==> src/rtl/ram_bus_arbiter.sv <==
// ram_bus_arbiter
//   Shares one RAM port between two cores, each with an instruction and a
//   data cache request channel. Data requests outrank instruction requests;
//   within a class, ties go round-robin between the cores. A granted
//   transaction owns the RAM port until the RAM reports ACCESS.
//
// Optional feature: define ARB_STATS_EN to add CNT_W-wide saturating
//   completion counters on grant_cnt (index 0 c0d, 1 c1d, 2 c0i, 3 c1i).
//
// Ports
//   CLK, nRST          clock (rising edge), async active-low reset
//   iREN/dREN/dWEN     per-core instruction read / data read / data write requests
//   iaddr/daddr/dstore per-core addresses and write data
//   iwait/dwait        per-core wait (0 = transaction completes this cycle)
//   iload/dload        per-core read data (0 unless completing a read)
//   ramstate/ramload   RAM status (FREE/BUSY/ACCESS/ERROR) and read data
//   ramaddr/ramstore   RAM address and write data
//   ramREN/ramWEN      RAM read / write enables
//   grant_cnt          completion counters (ARB_STATS_EN only)
module ram_bus_arbiter #(
  parameter int unsigned ADDR_W = 32,
  parameter int unsigned DATA_W = 32
`ifdef ARB_STATS_EN
  , parameter int unsigned CNT_W = 16
`endif
) (
  input  logic              CLK,
  input  logic              nRST,
  input  logic [1:0]        iREN,
  input  logic [1:0]        dREN,
  input  logic [1:0]        dWEN,
  input  logic [ADDR_W-1:0] iaddr  [2],
  input  logic [ADDR_W-1:0] daddr  [2],
  input  logic [DATA_W-1:0] dstore [2],
  output logic [1:0]        iwait,
  output logic [1:0]        dwait,
  output logic [DATA_W-1:0] iload  [2],
  output logic [DATA_W-1:0] dload  [2],
  input  logic [1:0]        ramstate,
  input  logic [DATA_W-1:0] ramload,
  output logic [ADDR_W-1:0] ramaddr,
  output logic [DATA_W-1:0] ramstore,
  output logic              ramREN,
  output logic              ramWEN
`ifdef ARB_STATS_EN
  ,
  output logic [CNT_W-1:0]  grant_cnt [4]
`endif
);

  localparam logic [1:0] RamAccess = 2'd2;

  typedef enum logic [0:0] {StIdle, StGrant} state_e;

  state_e state_q, state_d;
  // Latched winner: owning core, class (1 = instruction) and direction.
  logic   core_q,  core_d;
  logic   instr_q, instr_d;
  logic   wr_q,    wr_d;
  // Round-robin pointers: core that wins a tie in each class.
  logic   dptr_q,  dptr_d;
  logic   iptr_q,  iptr_d;

  logic       live_en;   // winner still asserting the enable it was granted on
  logic       active;    // GRANT with a live winner: RAM port is driven
  logic       done;      // completion this cycle
  logic [1:0] dreq_m;
  logic [1:0] ireq_m;
  logic       dptr_arb;
  logic       iptr_arb;
  logic       arb_valid;
  logic       arb_core;
  logic       arb_instr;
  logic       arb_wr;

  always_comb begin
    if (instr_q) begin
      live_en = iREN[core_q];
    end else if (wr_q) begin
      live_en = dWEN[core_q];
    end else begin
      live_en = dREN[core_q];
    end
    active = (state_q == StGrant) && live_en;
    done   = active && (ramstate == RamAccess);
  end

  // Arbitration. On a completing edge the finished requester is masked out
  // (its enable is still high until the core sees wait=0) and the pointer
  // for its class is already flipped, so back-to-back grants stay fair.
  always_comb begin
    dreq_m   = dREN | dWEN;
    ireq_m   = iREN;
    dptr_arb = dptr_q;
    iptr_arb = iptr_q;
    if (done) begin
      if (instr_q) begin
        ireq_m[core_q] = 1'b0;
        iptr_arb       = ~core_q;
      end else begin
        dreq_m[core_q] = 1'b0;
        dptr_arb       = ~core_q;
      end
    end
    arb_valid = (|dreq_m) || (|ireq_m);
    arb_core  = 1'b0;
    arb_instr = 1'b0;
    arb_wr    = 1'b0;
    if (|dreq_m) begin
      arb_core = (dreq_m == 2'b11) ? dptr_arb : dreq_m[1];
      arb_wr   = dWEN[arb_core];
    end else if (|ireq_m) begin
      arb_instr = 1'b1;
      arb_core  = (ireq_m == 2'b11) ? iptr_arb : ireq_m[1];
    end
  end

  // State register.
  always_ff @(posedge CLK or negedge nRST) begin
    if (!nRST) begin
      state_q <= StIdle;
      core_q  <= 1'b0;
      instr_q <= 1'b0;
      wr_q    <= 1'b0;
      dptr_q  <= 1'b0;
      iptr_q  <= 1'b0;
    end else begin
      state_q <= state_d;
      core_q  <= core_d;
      instr_q <= instr_d;
      wr_q    <= wr_d;
      dptr_q  <= dptr_d;
      iptr_q  <= iptr_d;
    end
  end

  // Next-state logic.
  always_comb begin
    state_d = state_q;
    core_d  = core_q;
    instr_d = instr_q;
    wr_d    = wr_q;
    dptr_d  = dptr_q;
    iptr_d  = iptr_q;
    unique case (state_q)
      StIdle: begin
        if (arb_valid) begin
          state_d = StGrant;
          core_d  = arb_core;
          instr_d = arb_instr;
          wr_d    = arb_wr;
        end
      end
      StGrant: begin
        if (!live_en) begin
          // Abort: winner withdrew; pointers untouched.
          state_d = StIdle;
        end else if (done) begin
          dptr_d = dptr_arb;
          iptr_d = iptr_arb;
          if (arb_valid) begin
            core_d  = arb_core;
            instr_d = arb_instr;
            wr_d    = arb_wr;
          end else begin
            state_d = StIdle;
          end
        end
      end
      default: state_d = StIdle;
    endcase
  end

  // Outputs: RAM port follows the winner's live inputs; loads pass through
  // combinationally only in the completing cycle.
  always_comb begin
    iwait    = 2'b11;
    dwait    = 2'b11;
    iload[0] = '0;
    iload[1] = '0;
    dload[0] = '0;
    dload[1] = '0;
    ramaddr  = '0;
    ramstore = '0;
    ramREN   = 1'b0;
    ramWEN   = 1'b0;
    if (active) begin
      if (instr_q) begin
        ramaddr = iaddr[core_q];
        ramREN  = 1'b1;
      end else begin
        ramaddr  = daddr[core_q];
        ramstore = dstore[core_q];
        ramREN   = ~wr_q;
        ramWEN   = wr_q;
      end
    end
    if (done) begin
      if (instr_q) begin
        iwait[core_q] = 1'b0;
        iload[core_q] = ramload;
      end else begin
        dwait[core_q] = 1'b0;
        if (!wr_q) begin
          dload[core_q] = ramload;
        end
      end
    end
  end

`ifdef ARB_STATS_EN
  logic [1:0] cnt_idx;
  assign cnt_idx = {instr_q, core_q};

  always_ff @(posedge CLK or negedge nRST) begin
    if (!nRST) begin
      for (int k = 0; k < 4; k++) begin
        grant_cnt[k] <= '0;
      end
    end else if (done && (grant_cnt[cnt_idx] != '1)) begin
      grant_cnt[cnt_idx] <= grant_cnt[cnt_idx] + 1'b1;
    end
  end
`endif

endmodule

==> config.mk <==
export PLATFORM = ihp-sg13g2
export DESIGN_NAME = ram_bus_arbiter
export DESIGN_NICKNAME = d
export VERILOG_FILES = /design/src/rtl/ram_bus_arbiter.sv
export SDC_FILE = /design/constraint.sdc
export NUM_CORES = 1
export LEC_CHECK = 0
export ABC_AREA = 0
export BUFFER_PORTS_ARGS = -buffer_cell sg13g2_buf_2
export CORE_MARGIN = 18
export CORE_UTILIZATION = 38
export CTS_CLUSTER_SIZE = 8
export DETAILED_ROUTE_END_ITERATION = 10
export PLACE_DENSITY = 0.95
export SETUP_SLACK_MARGIN = 0.1
export SYNTH_ARGS = -nofsm -noshare
export SYNTH_HDL_FRONTEND = slang
export SYNTH_SLANG_ARGS = --single-unit
==> constraint.sdc <==
create_clock -name CLK -period 2.4 [get_ports CLK]
set_input_delay 0.12 -clock CLK [delete_from_list [all_inputs] [get_ports CLK]]
set_output_delay 0.12 -clock CLK [all_outputs]
set_load 0.02 [all_outputs]
==> out/results.ini, run 1 <==
[cells_and_area]
design_area_um2 = 8860
drive_gt1_share_pct = 51.3
final_core_util_pct = 68.1
nets = 1093
area_growth_pct = 75.6
nFillCells = 743
diodes = 0

[clock_tree]
root_buffer = buf_4
numCtsBuffers = 3
cts_sinks = 6
cts_buffer_depth = 2
cts.clk_slew.worst_paths_ns = 0.03
ctsResizeCount = 0
clk_latency_ns = 0.16
ctsHtreeMaxLevel = 1
cts_tree = done
ctsHoldBuffers = 0
cts_setup_buffers = 0

[routing]
antenna_left = 0
via_per_inst = 5.40
drc = 0
wl_per_cell_um = 30.9
vias = 4624
wirelength_um = 26500
initialDrtViolationCount = 205
first_pass_iters = 4

[power_and_ir_drop]
peakVddDrop_mv = 4.38
totalPowerFinal_mw = 2.85
p_leak_nw = 319
powerDensity_nw_per_um2 = 321

[critical_path]
r2r-start = core_q
r2r_slack_ns = 0.86
worstPathArrival_ns = 1.82
crit_path_end_kind = output port
cp_max_fo = 8
crit_required_ns = 2.28
rr_worst_depth = 7
crit_path_start = core_q
crit_type = reg -> out
worst_setup_path_start_kind = flop

[synth]
synth.area.top_cells = and2_1 (30%), mux4_1 (26%), a21oi_1 (6.5%), nor2b_1 (6.3%), nor2_1 (6.2%)
synth.distinct_cells = 29
syn_inst = 417
synth.largest_area_cell = and2_1
yosys_most_used_dff = dfrbpq_1
seq_area_frac_synth_pct = 5.82
synth.top_cell.area_share_pct = 29.8
netlist_area_um2 = 5050
ys_seq_elements = 6
synth_most_common_cell = and2_1
synth_fp_nets = 651
synth_area_per_cell_um2 = 12.1
synth_warnings = 1
synth_common_cells = and2_1 (166), nor2_1 (43), a21oi_1 (36)

[sta]
rsz0062_at_grt = false
max_freq_ghz = 0.514
period_minus_slack_ns = 1.94
whs_ns = 0.201
finClkSkew_ns = 0.00128
tightestPinTransition_ns = 0.388
drv_fanout = 0
tns_ns = 0
setup_viol = 0
slew_headroom_pct = 84.5
slew_violations = 0
final-hold-violation-count = 0
period_share_pct = 81.0

[global_routing]
first_global_vias = 4471
grt_pass1_wl_um = 37600
grt_max_degree = 9
antenna_found_initial = 0
grt_usage_pct = 14.7
overflow = 0

[floorplan]
dieArea_um2 = 22900
nWellTaps = 0
floorplan.rows = 30
die_w_um = 151
core_area_um2 = 13000
fp.dieH_um = 151
start_util_pct = 38.8
ios = 432

[placed_design]
place_congestion = 0.633
placed_cell_area_um2 = 8820
hpwl_um = 24100
place.port_buffers = 431

[hold_path]
worstHoldPathType = in -> async

[status]
status = finished clean

[flow_run]
drv_cap = 0

## final cells by class
cell class | count | area (µm²) | share of cell area (%)
flip-flops and latches | 6 | 294 | 3.32
inverters | 12 | 70.8 | 0.799
multi-input cells | 358 | 4200 | 47.4
repair buffers | 478 | 4250 | 48.0
clock buffers | 3 | 43.5 | 0.491
## placed cells by master (no fill, tap or decap), types with 4 or more instances in the layout
master	synthesis	layout
a21oi_1	36	36
a22oi_1	5	5
and2_1	166	166
buf_1	25	47
buf_2	5	431
dfrbpq_1	6	6
inv_1	11	11
mux4_1	34	34
nand2_1	6	6
nand2b_1	4	4
nor2_1	43	43
nor2b_1	35	35
nor3_1	5	5
o21ai_1	6	6
## power by group
group | switching [mW] | total (mW) | internal [mW]
registers | 0.0447 | 0.248 | 0.203
logic | 1.27 | 2.53 | 1.26
clock network | 0.0243 | 0.0700 | 0.0455
total | 1.34 | 2.85 | 1.51
## worst paths after layout
| check | end |
|---|---|
| max reg2reg | core_q |
| min in group CLK | wr_q |
| max in group asynchronous | dptr_q |
| min | instr_q |
| min reg2reg | iptr_q |
| max | ramaddr[13] |
## flip-flops by register name, indices dropped and copies added, names as in the netlist
name / cells
state_q: 1
instr_q: 1
iptr_q: 1
dptr_q: 1
core_q: 1
wr_q: 1
## layer usage
| metal | routed length (µm) | track usage (%) | part of all wire, % | vias to the layer above |
|---|---|---|---|---|
| Metal1 | - | - | - | 2296 |
| Metal2 | 14100 | 39.2 | 53 | 2135 |
| Metal3 | 11200 | 21.5 | 43 | 193 |
| Metal4 | 1150 | 0.159 | 4.3 | 0 |
| Metal5 | 0 | 0 | 0 | - |
## cell families (layout without fill, tap and decap cells)
family / after synthesis / count (layout) / synth area share, %
AO/OA/AOI/OAI: 51 / 51 / 9.70
buffers and inverters: 53 / 493 / 10.9
flip-flops: 6 / 6 / 5.82
multiplexers: 35 / 35 / 26.0
AND/OR/NAND/NOR: 272 / 272 / 47.5
## stage by stage
stage | setup slack, ns | instances
floorplan | 1.03 | 417
global placement | 0.688 | 854
detailed placement | 0.645 | 854
CTS | 0.452 | 857
global route | 0.301 | 857
finish | 0.455 | 857
## worst max-delay path, stage by stage (launching register included)
cell and delay [ns]:
dfrbpq_1 0.28, buf_1 0.18, buf_1 0.29, buf_1 0.40
mux4_1 0.33, nor2b_1 0.08, buf_2 0.10
Power figures use the tool's default switching activity.
==> run 2, diff against run 1 <==
--- a/config.mk
+++ b/config.mk
@@ -5,13 +5,13 @@
 export SDC_FILE = /design/constraint.sdc
 export NUM_CORES = 1
 export LEC_CHECK = 0
-export ABC_AREA = 0
+export ABC_AREA = 1
 export BUFFER_PORTS_ARGS = -buffer_cell sg13g2_buf_2
 export CORE_MARGIN = 18
-export CORE_UTILIZATION = 38
+export CORE_UTILIZATION = 31
 export CTS_CLUSTER_SIZE = 8
 export DETAILED_ROUTE_END_ITERATION = 10
-export PLACE_DENSITY = 0.95
+export PLACE_DENSITY = 0.9
 export SETUP_SLACK_MARGIN = 0.1
 export SYNTH_ARGS = -nofsm -noshare
 export SYNTH_HDL_FRONTEND = slang
==> constraint.sdc (replaced) <==
create_clock -name CLK -period 1.65 [get_ports CLK]
set_input_delay 0.0825 -clock CLK [delete_from_list [all_inputs] [get_ports CLK]]
set_output_delay 0.0825 -clock CLK [all_outputs]
set_load 0.02 [all_outputs]
==> run 2 against run 1 <==
  * Critical path depth up 4
  * First-iteration DRC count up 120%
  * Sequential share of layout area about the same
  * Critical endpoint is now iload[3]
==> out/results.ini, run 2 <==
[status]
status = finished clean

[sta]
tightestPinTransition_ns = 0.274
tns_ns = 0
setup_viol = 0
slew_headroom_pct = 89.1
finClkSkew_ns = 0.000260
drv_fanout = 0
period_minus_slack_ns = 1.49
final-hold-violation-count = 0
slew_violations = 0
rsz0062_at_grt = true
max_freq_ghz = 0.671
period_share_pct = 90.3

[global_routing]
grt_usage_pct = 13.6
grt-busiest-layer = Metal2
metal2_usage_pct = 31.2
antenna_found_initial = 0
grt_pass1_wl_um = 37700
first_global_vias = 5133
overflow = 0
grt_max_degree = 9
grt_use_metal3_pct = 23.7
gr-usage-metal4_pct = 0.202

[cells_and_area]
drive_gt1_share_pct = 50.8
final_common_cell = buf_2
mostFrequentLayoutCells = buf_2 (456), nor2_1 (98), nand2b_1 (66)
nets = 1222
nFillCells = 871
diodes = 0
area_growth_pct = 95.1

[critical_path]
path_common_cell = nand2_1
cpMaxStageDelayCell = dfrbpq_2
r2r_slack_ns = 0.32
crit_required_ns = 1.57
worstPathArrival_ns = 1.41
crit_type = reg -> out
worst_setup_path_start_kind = flop
cp_max_fo = 8
worst_path_largest_cell_delay_ns = 0.21
crit_path_end_kind = output port
crit_chain = nor2_2 > nand2_1 > nand2_1 > nand2_2 > a21oi_2 > nand4_1 > buf_4 > buf_1 > nor2_1 > buf_2

[floorplan]
start_util_pct = 31.4
dieArea_um2 = 25000
ios = 432
nWellTaps = 0
floorplan.rows = 32
die_w_um = 158
fp.dieH_um = 158
core_area_um2 = 14700

[synth]
synth_fp_nets = 749
synth_common_cells = nor2_1 (102), nand2b_1 (66), nor3_1 (65)
syn_inst = 515
seq_area_frac_synth_pct = 6.35
ys_seq_elements = 6
synth.distinct_cells = 21
netlist_area_um2 = 4630
synth.top_cell.area_share_pct = 16.0
synth.area.top_cells = nor2_1 (16%), a22oi_1 (15%), nand2b_1 (13%), nor3_1 (13%), nand3_1 (8.0%)
synth.largest_area_cell = nor2_1
yosys_most_used_dff = dfrbpq_1
synth_area_per_cell_um2 = 8.99
synth_warnings = 1
synth_most_common_cell = nor2_1

[clock_tree]
ctsHoldBuffers = 0
cts_tree = done
ctsHtreeMaxLevel = 1
root_buffer = buf_4
numCtsBuffers = 3
cts_buffer_depth = 2
cts_sinks = 6
clk_latency_ns = 0.16
cts.clk_slew.worst_paths_ns = 0.03

[routing]
wl_metal4_um = 1470
wl_metal2_um = 11900
first_pass_iters = 5
wirelength_um = 27900
via_per_inst = 5.47
drc = 0
vias = 5390
wl_per_cell_um = 28.2
dr_wl_metal3_um = 14400
initialDrtViolationCount = 454
antenna_left = 0

[power_and_ir_drop]
totalPowerFinal_mw = 4.44
p_clk_share_pct = 2.4
p_int_mw = 1.84
peakVddDrop_mv = 20.7
p_seq_share_pct = 7.6
powerDensity_nw_per_um2 = 492
p_leak_nw = 422
switching_share_pct = 58.6
comb_power_share_pct = 90.0
power.switching_mw = 2.60

[placed_design]
place_congestion = 0.621
place.port_buffers = 431
hpwl_um = 24800

[hold_path]
worstHoldPathType = in -> async

[flow_run]
drv_cap = 0

## run 2: cell count changes after synthesis, moves of 20 or more
| cell | previous run | this run |
|---|---|---|
| nor3_1 | 5 | 65 |
| inv_1 | 11 | 42 |
| mux4_1 | 34 | 0 |
| and2_1 | 166 | 0 |
| nor2_1 | 43 | 102 |
| nand3_1 | 3 | 41 |
| nor2b_1 | 35 | 2 |
| a22oi_1 | 5 | 64 |
| buf_1 | 25 | 45 |
| nand2b_1 | 4 | 66 |
## run 2: final timing paths
kind,start,to,cells past startpoint
worst max-delay path,instr_q,iload[3],10
worst min-delay path,nRST,core_q,1
worst max register to register,instr_q,core_q,15
worst min register to register,iptr_q,iptr_q,2
max in group asynchronous,nRST,state_q,1
min in group CLK,iREN[0],instr_q,5
## run 2: layout make-up
cell class	instances	area (µm²)	share of cell area [%]
Timing Repair Buffer	525	4720	52.2
Multi-Input combinational cell	409	3730	41.3
Sequential cell	6	299	3.31
Inverter	43	241	2.67
Clock buffer	3	43.5	0.482
## run 2: power by group through the flow
stage / Clock, mW / Combinational (mW) / Sequential [mW]
2_1_floorplan: 0 / 2.32 / 0.309
3_3_place_gp: 0 / 3.76 / 0.327
3_5_place_dp: 0 / 3.82 / 0.332
4_1_cts: 0.107 / 3.85 / 0.334
5_1_grt: 0.117 / 4.33 / 0.344
6_report: 0.104 / 4.00 / 0.338
## run 2: stage by stage
step                      instances  hold WS (ns)  util [%]  instance area [µm²]  setup WS (ns)
after floorplan                 515         0.180         -                 4630          0.371
after global placement          975         0.286      59.3                 8740          0.186
after detailed placement        975         0.297      59.3                 8740          0.207
after CTS                       980         0.153      59.8                 8820          0.103
after global routing            986         0.152      61.2                 9030         0.0702
final                           986         0.153      61.2                 9030          0.160
## run 2: logic make-up after synthesis
group	after synthesis	share of synthesized area [%]
and+or+nand+nor	307	56.0
DFF	6	6.35
AOI/OAI and AO/OA	102	22.6
buffers and inverters	100	15.1
## run 2: critical path, delay by kind of cell, from the launching register on
family	cells	cell delay, ns
AND/OR/NAND/NOR	6	0.51
buffers and inverters	3	0.41
flip-flops	1	0.21
AO/OA/AOI/OAI	1	0.13
## run 2: layer usage
metal	vias to the layer above	part of all wire, %
Metal1	2679	-
Metal2	2448	43
Metal3	253	52
Metal4	10	5.3
Metal5	-	0.39
## run 2: repair_timing
action                     in CTS  in global routing
gates resized for setup         9                 46
setup buffers                   2                  6
setup endpoints to repair      91                166
pin swaps                       0                  3
==> run 3, diff against run 2 <==
--- a/config.mk
+++ b/config.mk
@@ -7,11 +7,13 @@
 export LEC_CHECK = 0
 export ABC_AREA = 1
 export BUFFER_PORTS_ARGS = -buffer_cell sg13g2_buf_2
+export CELL_PAD_IN_SITES_DETAIL_PLACEMENT = 1
+export CELL_PAD_IN_SITES_GLOBAL_PLACEMENT = 1
 export CORE_MARGIN = 18
-export CORE_UTILIZATION = 31
+export CORE_UTILIZATION = 17
 export CTS_CLUSTER_SIZE = 8
 export DETAILED_ROUTE_END_ITERATION = 10
-export PLACE_DENSITY = 0.9
+export PLACE_DENSITY = 0.86
 export SETUP_SLACK_MARGIN = 0.1
 export SYNTH_ARGS = -nofsm -noshare
 export SYNTH_HDL_FRONTEND = slang
==> run 3 against run 2 <==
  * Critical path depth rose by 2
  * Final cell count up 0.51%
  * Fmax down 1.1%
  * First-iteration DRC count down 40%
  * Worst setup slack worse by 0.016 ns
  * Critical endpoint is now core_q
==> out/results.ini, run 3 (synthesized netlist as in run 2, its figures left out) <==
[cells_and_area]
nets = 1227
final_core_util_pct = 34.2
final_common_cell = buf_2
drive_gt1_share_pct = 51.0
design_area_um2 = 9160
diodes = 0
mostFrequentLayoutCells = buf_2 (458), nor2_1 (99), nand2b_1 (66)
area_growth_pct = 97.9

[routing]
wl_per_cell_um = 31.6
wl_metal2_um = 15600
first_pass_iters = 4
wl_metal4_um = 425
drc = 0
vias = 5206
initialDrtViolationCount = 274
wirelength_um = 31400
antenna_left = 0
dr_wl_metal3_um = 15400
via_per_inst = 5.25

[clock_tree]
clk_latency_ns = 0.12
cts.clk_slew.worst_paths_ns = 0.02
ctsHtreeMaxLevel = 1
ctsHoldBuffers = 0
cts_buffer_depth = 2
root_buffer = buf_8
cts_tree = done
numCtsBuffers = 3
cts_sinks = 6

[sta]
tns_ns = 0
slew_headroom_pct = 89.7
period_minus_slack_ns = 1.51
rsz0062_at_grt = true
period_share_pct = 91.3
setup_viol = 0
whs_ns = 0.202
drv_fanout = 0
final-hold-violation-count = 0
tightestPinTransition_ns = 0.258
slew_violations = 0
max_freq_ghz = 0.664
finClkSkew_ns = 0.00206

[placed_design]
placed_cell_area_um2 = 8730
hpwl_um = 27700
place.port_buffers = 431
place_congestion = 0.620

[global_routing]
antenna_found_initial = 0
grt_pass1_wl_um = 42000
first_global_vias = 5288
overflow = 0
grt_usage_pct = 9.27
grt_max_degree = 9

[critical_path]
crit_required_ns = 1.65
crit_path_end_kind = flop
rr_worst_depth = 12
r2r_slack_ns = 0.14
worstPathArrival_ns = 1.51
cp_max_fo = 7
crit_type = reg -> reg
worstReg2RegEnd = core_q
worst_setup_path_start_kind = flop
r2r-start = wr_q

[floorplan]
nWellTaps = 0
die_w_um = 201
start_util_pct = 17.3
core_area_um2 = 26800
fp.dieH_um = 201
ios = 432
dieArea_um2 = 40400
floorplan.rows = 43

[power_and_ir_drop]
peakVddDrop_mv = 11.3
p_leak_nw = 1040
powerDensity_nw_per_um2 = 513

[flow_run]
drv_cap = 0

[status]
status = finished clean

[hold_path]
worstHoldPathType = in -> async

run 3: stage by stage:
step	worst slack (ns)	power, mW	instances
floorplan	0.371	2.63	515
global placement	0.159	4.23	973
detailed placement	0.130	4.30	973
CTS	0.105	4.54	978
global route	0.0232	5.09	991
finish	0.144	4.70	991
run 3: routing by layer:
metal   track usage, %  up-vias  share of wire (%)
Metal1               -     2694                  -
Metal2            21.6     2433                 50
Metal3            16.0       79                 49
Metal5               0        -                  0
Metal4               0        0                1.4
run 3: power by group:
part / total [mW] / switching (mW) / internal (mW)
registers: 0.349 / 0.0471 / 0.302
clock network: 0.183 / 0.0485 / 0.133
logic: 4.17 / 2.63 / 1.54
total: 4.70 / 2.72 / 1.98
run 3: critical path, stage by stage (launching register included):
cell and delay (ns):
dfrbpq_2 0.20, nor2b_2 0.12, nand3_1 0.15, a21oi_2 0.17, nand4_1 0.19, buf_4 0.15, buf_1 0.09, nand2_2 0.03
nand2_2 0.05, nand2_2 0.06, nand2_1 0.06, nand2_1 0.05, nand2_1 0.04
run 3: repair_timing:
item,CTS,global route
pin swaps,2,5
setup buffers,2,13
gates resized for setup,14,55
setup endpoints to repair,128,160
run 3: how the worst max path moves through the flow:
stage / slack [ns] / end / start / cells past startpoint
after CTS: 0.10 / ramaddr[31] / instr_q / 8
after detailed placement: 0.13 / ramaddr[6] / wr_q / 8
final: 0.14 / core_q / wr_q / 12
after global routing: 0.02 / core_q / wr_q / 12
after floorplan: 0.37 / dload[55] / wr_q / 8
after global placement: 0.16 / ramstore[26] / wr_q / 8
run 3: final cells by class:
type                    count  area (µm²)
inverters                  43         245
repair buffers            530        4840
fillers                  2278       17600
multi-input cells         409        3710
clock buffers               3        70.8
flip-flops and latches      6         299
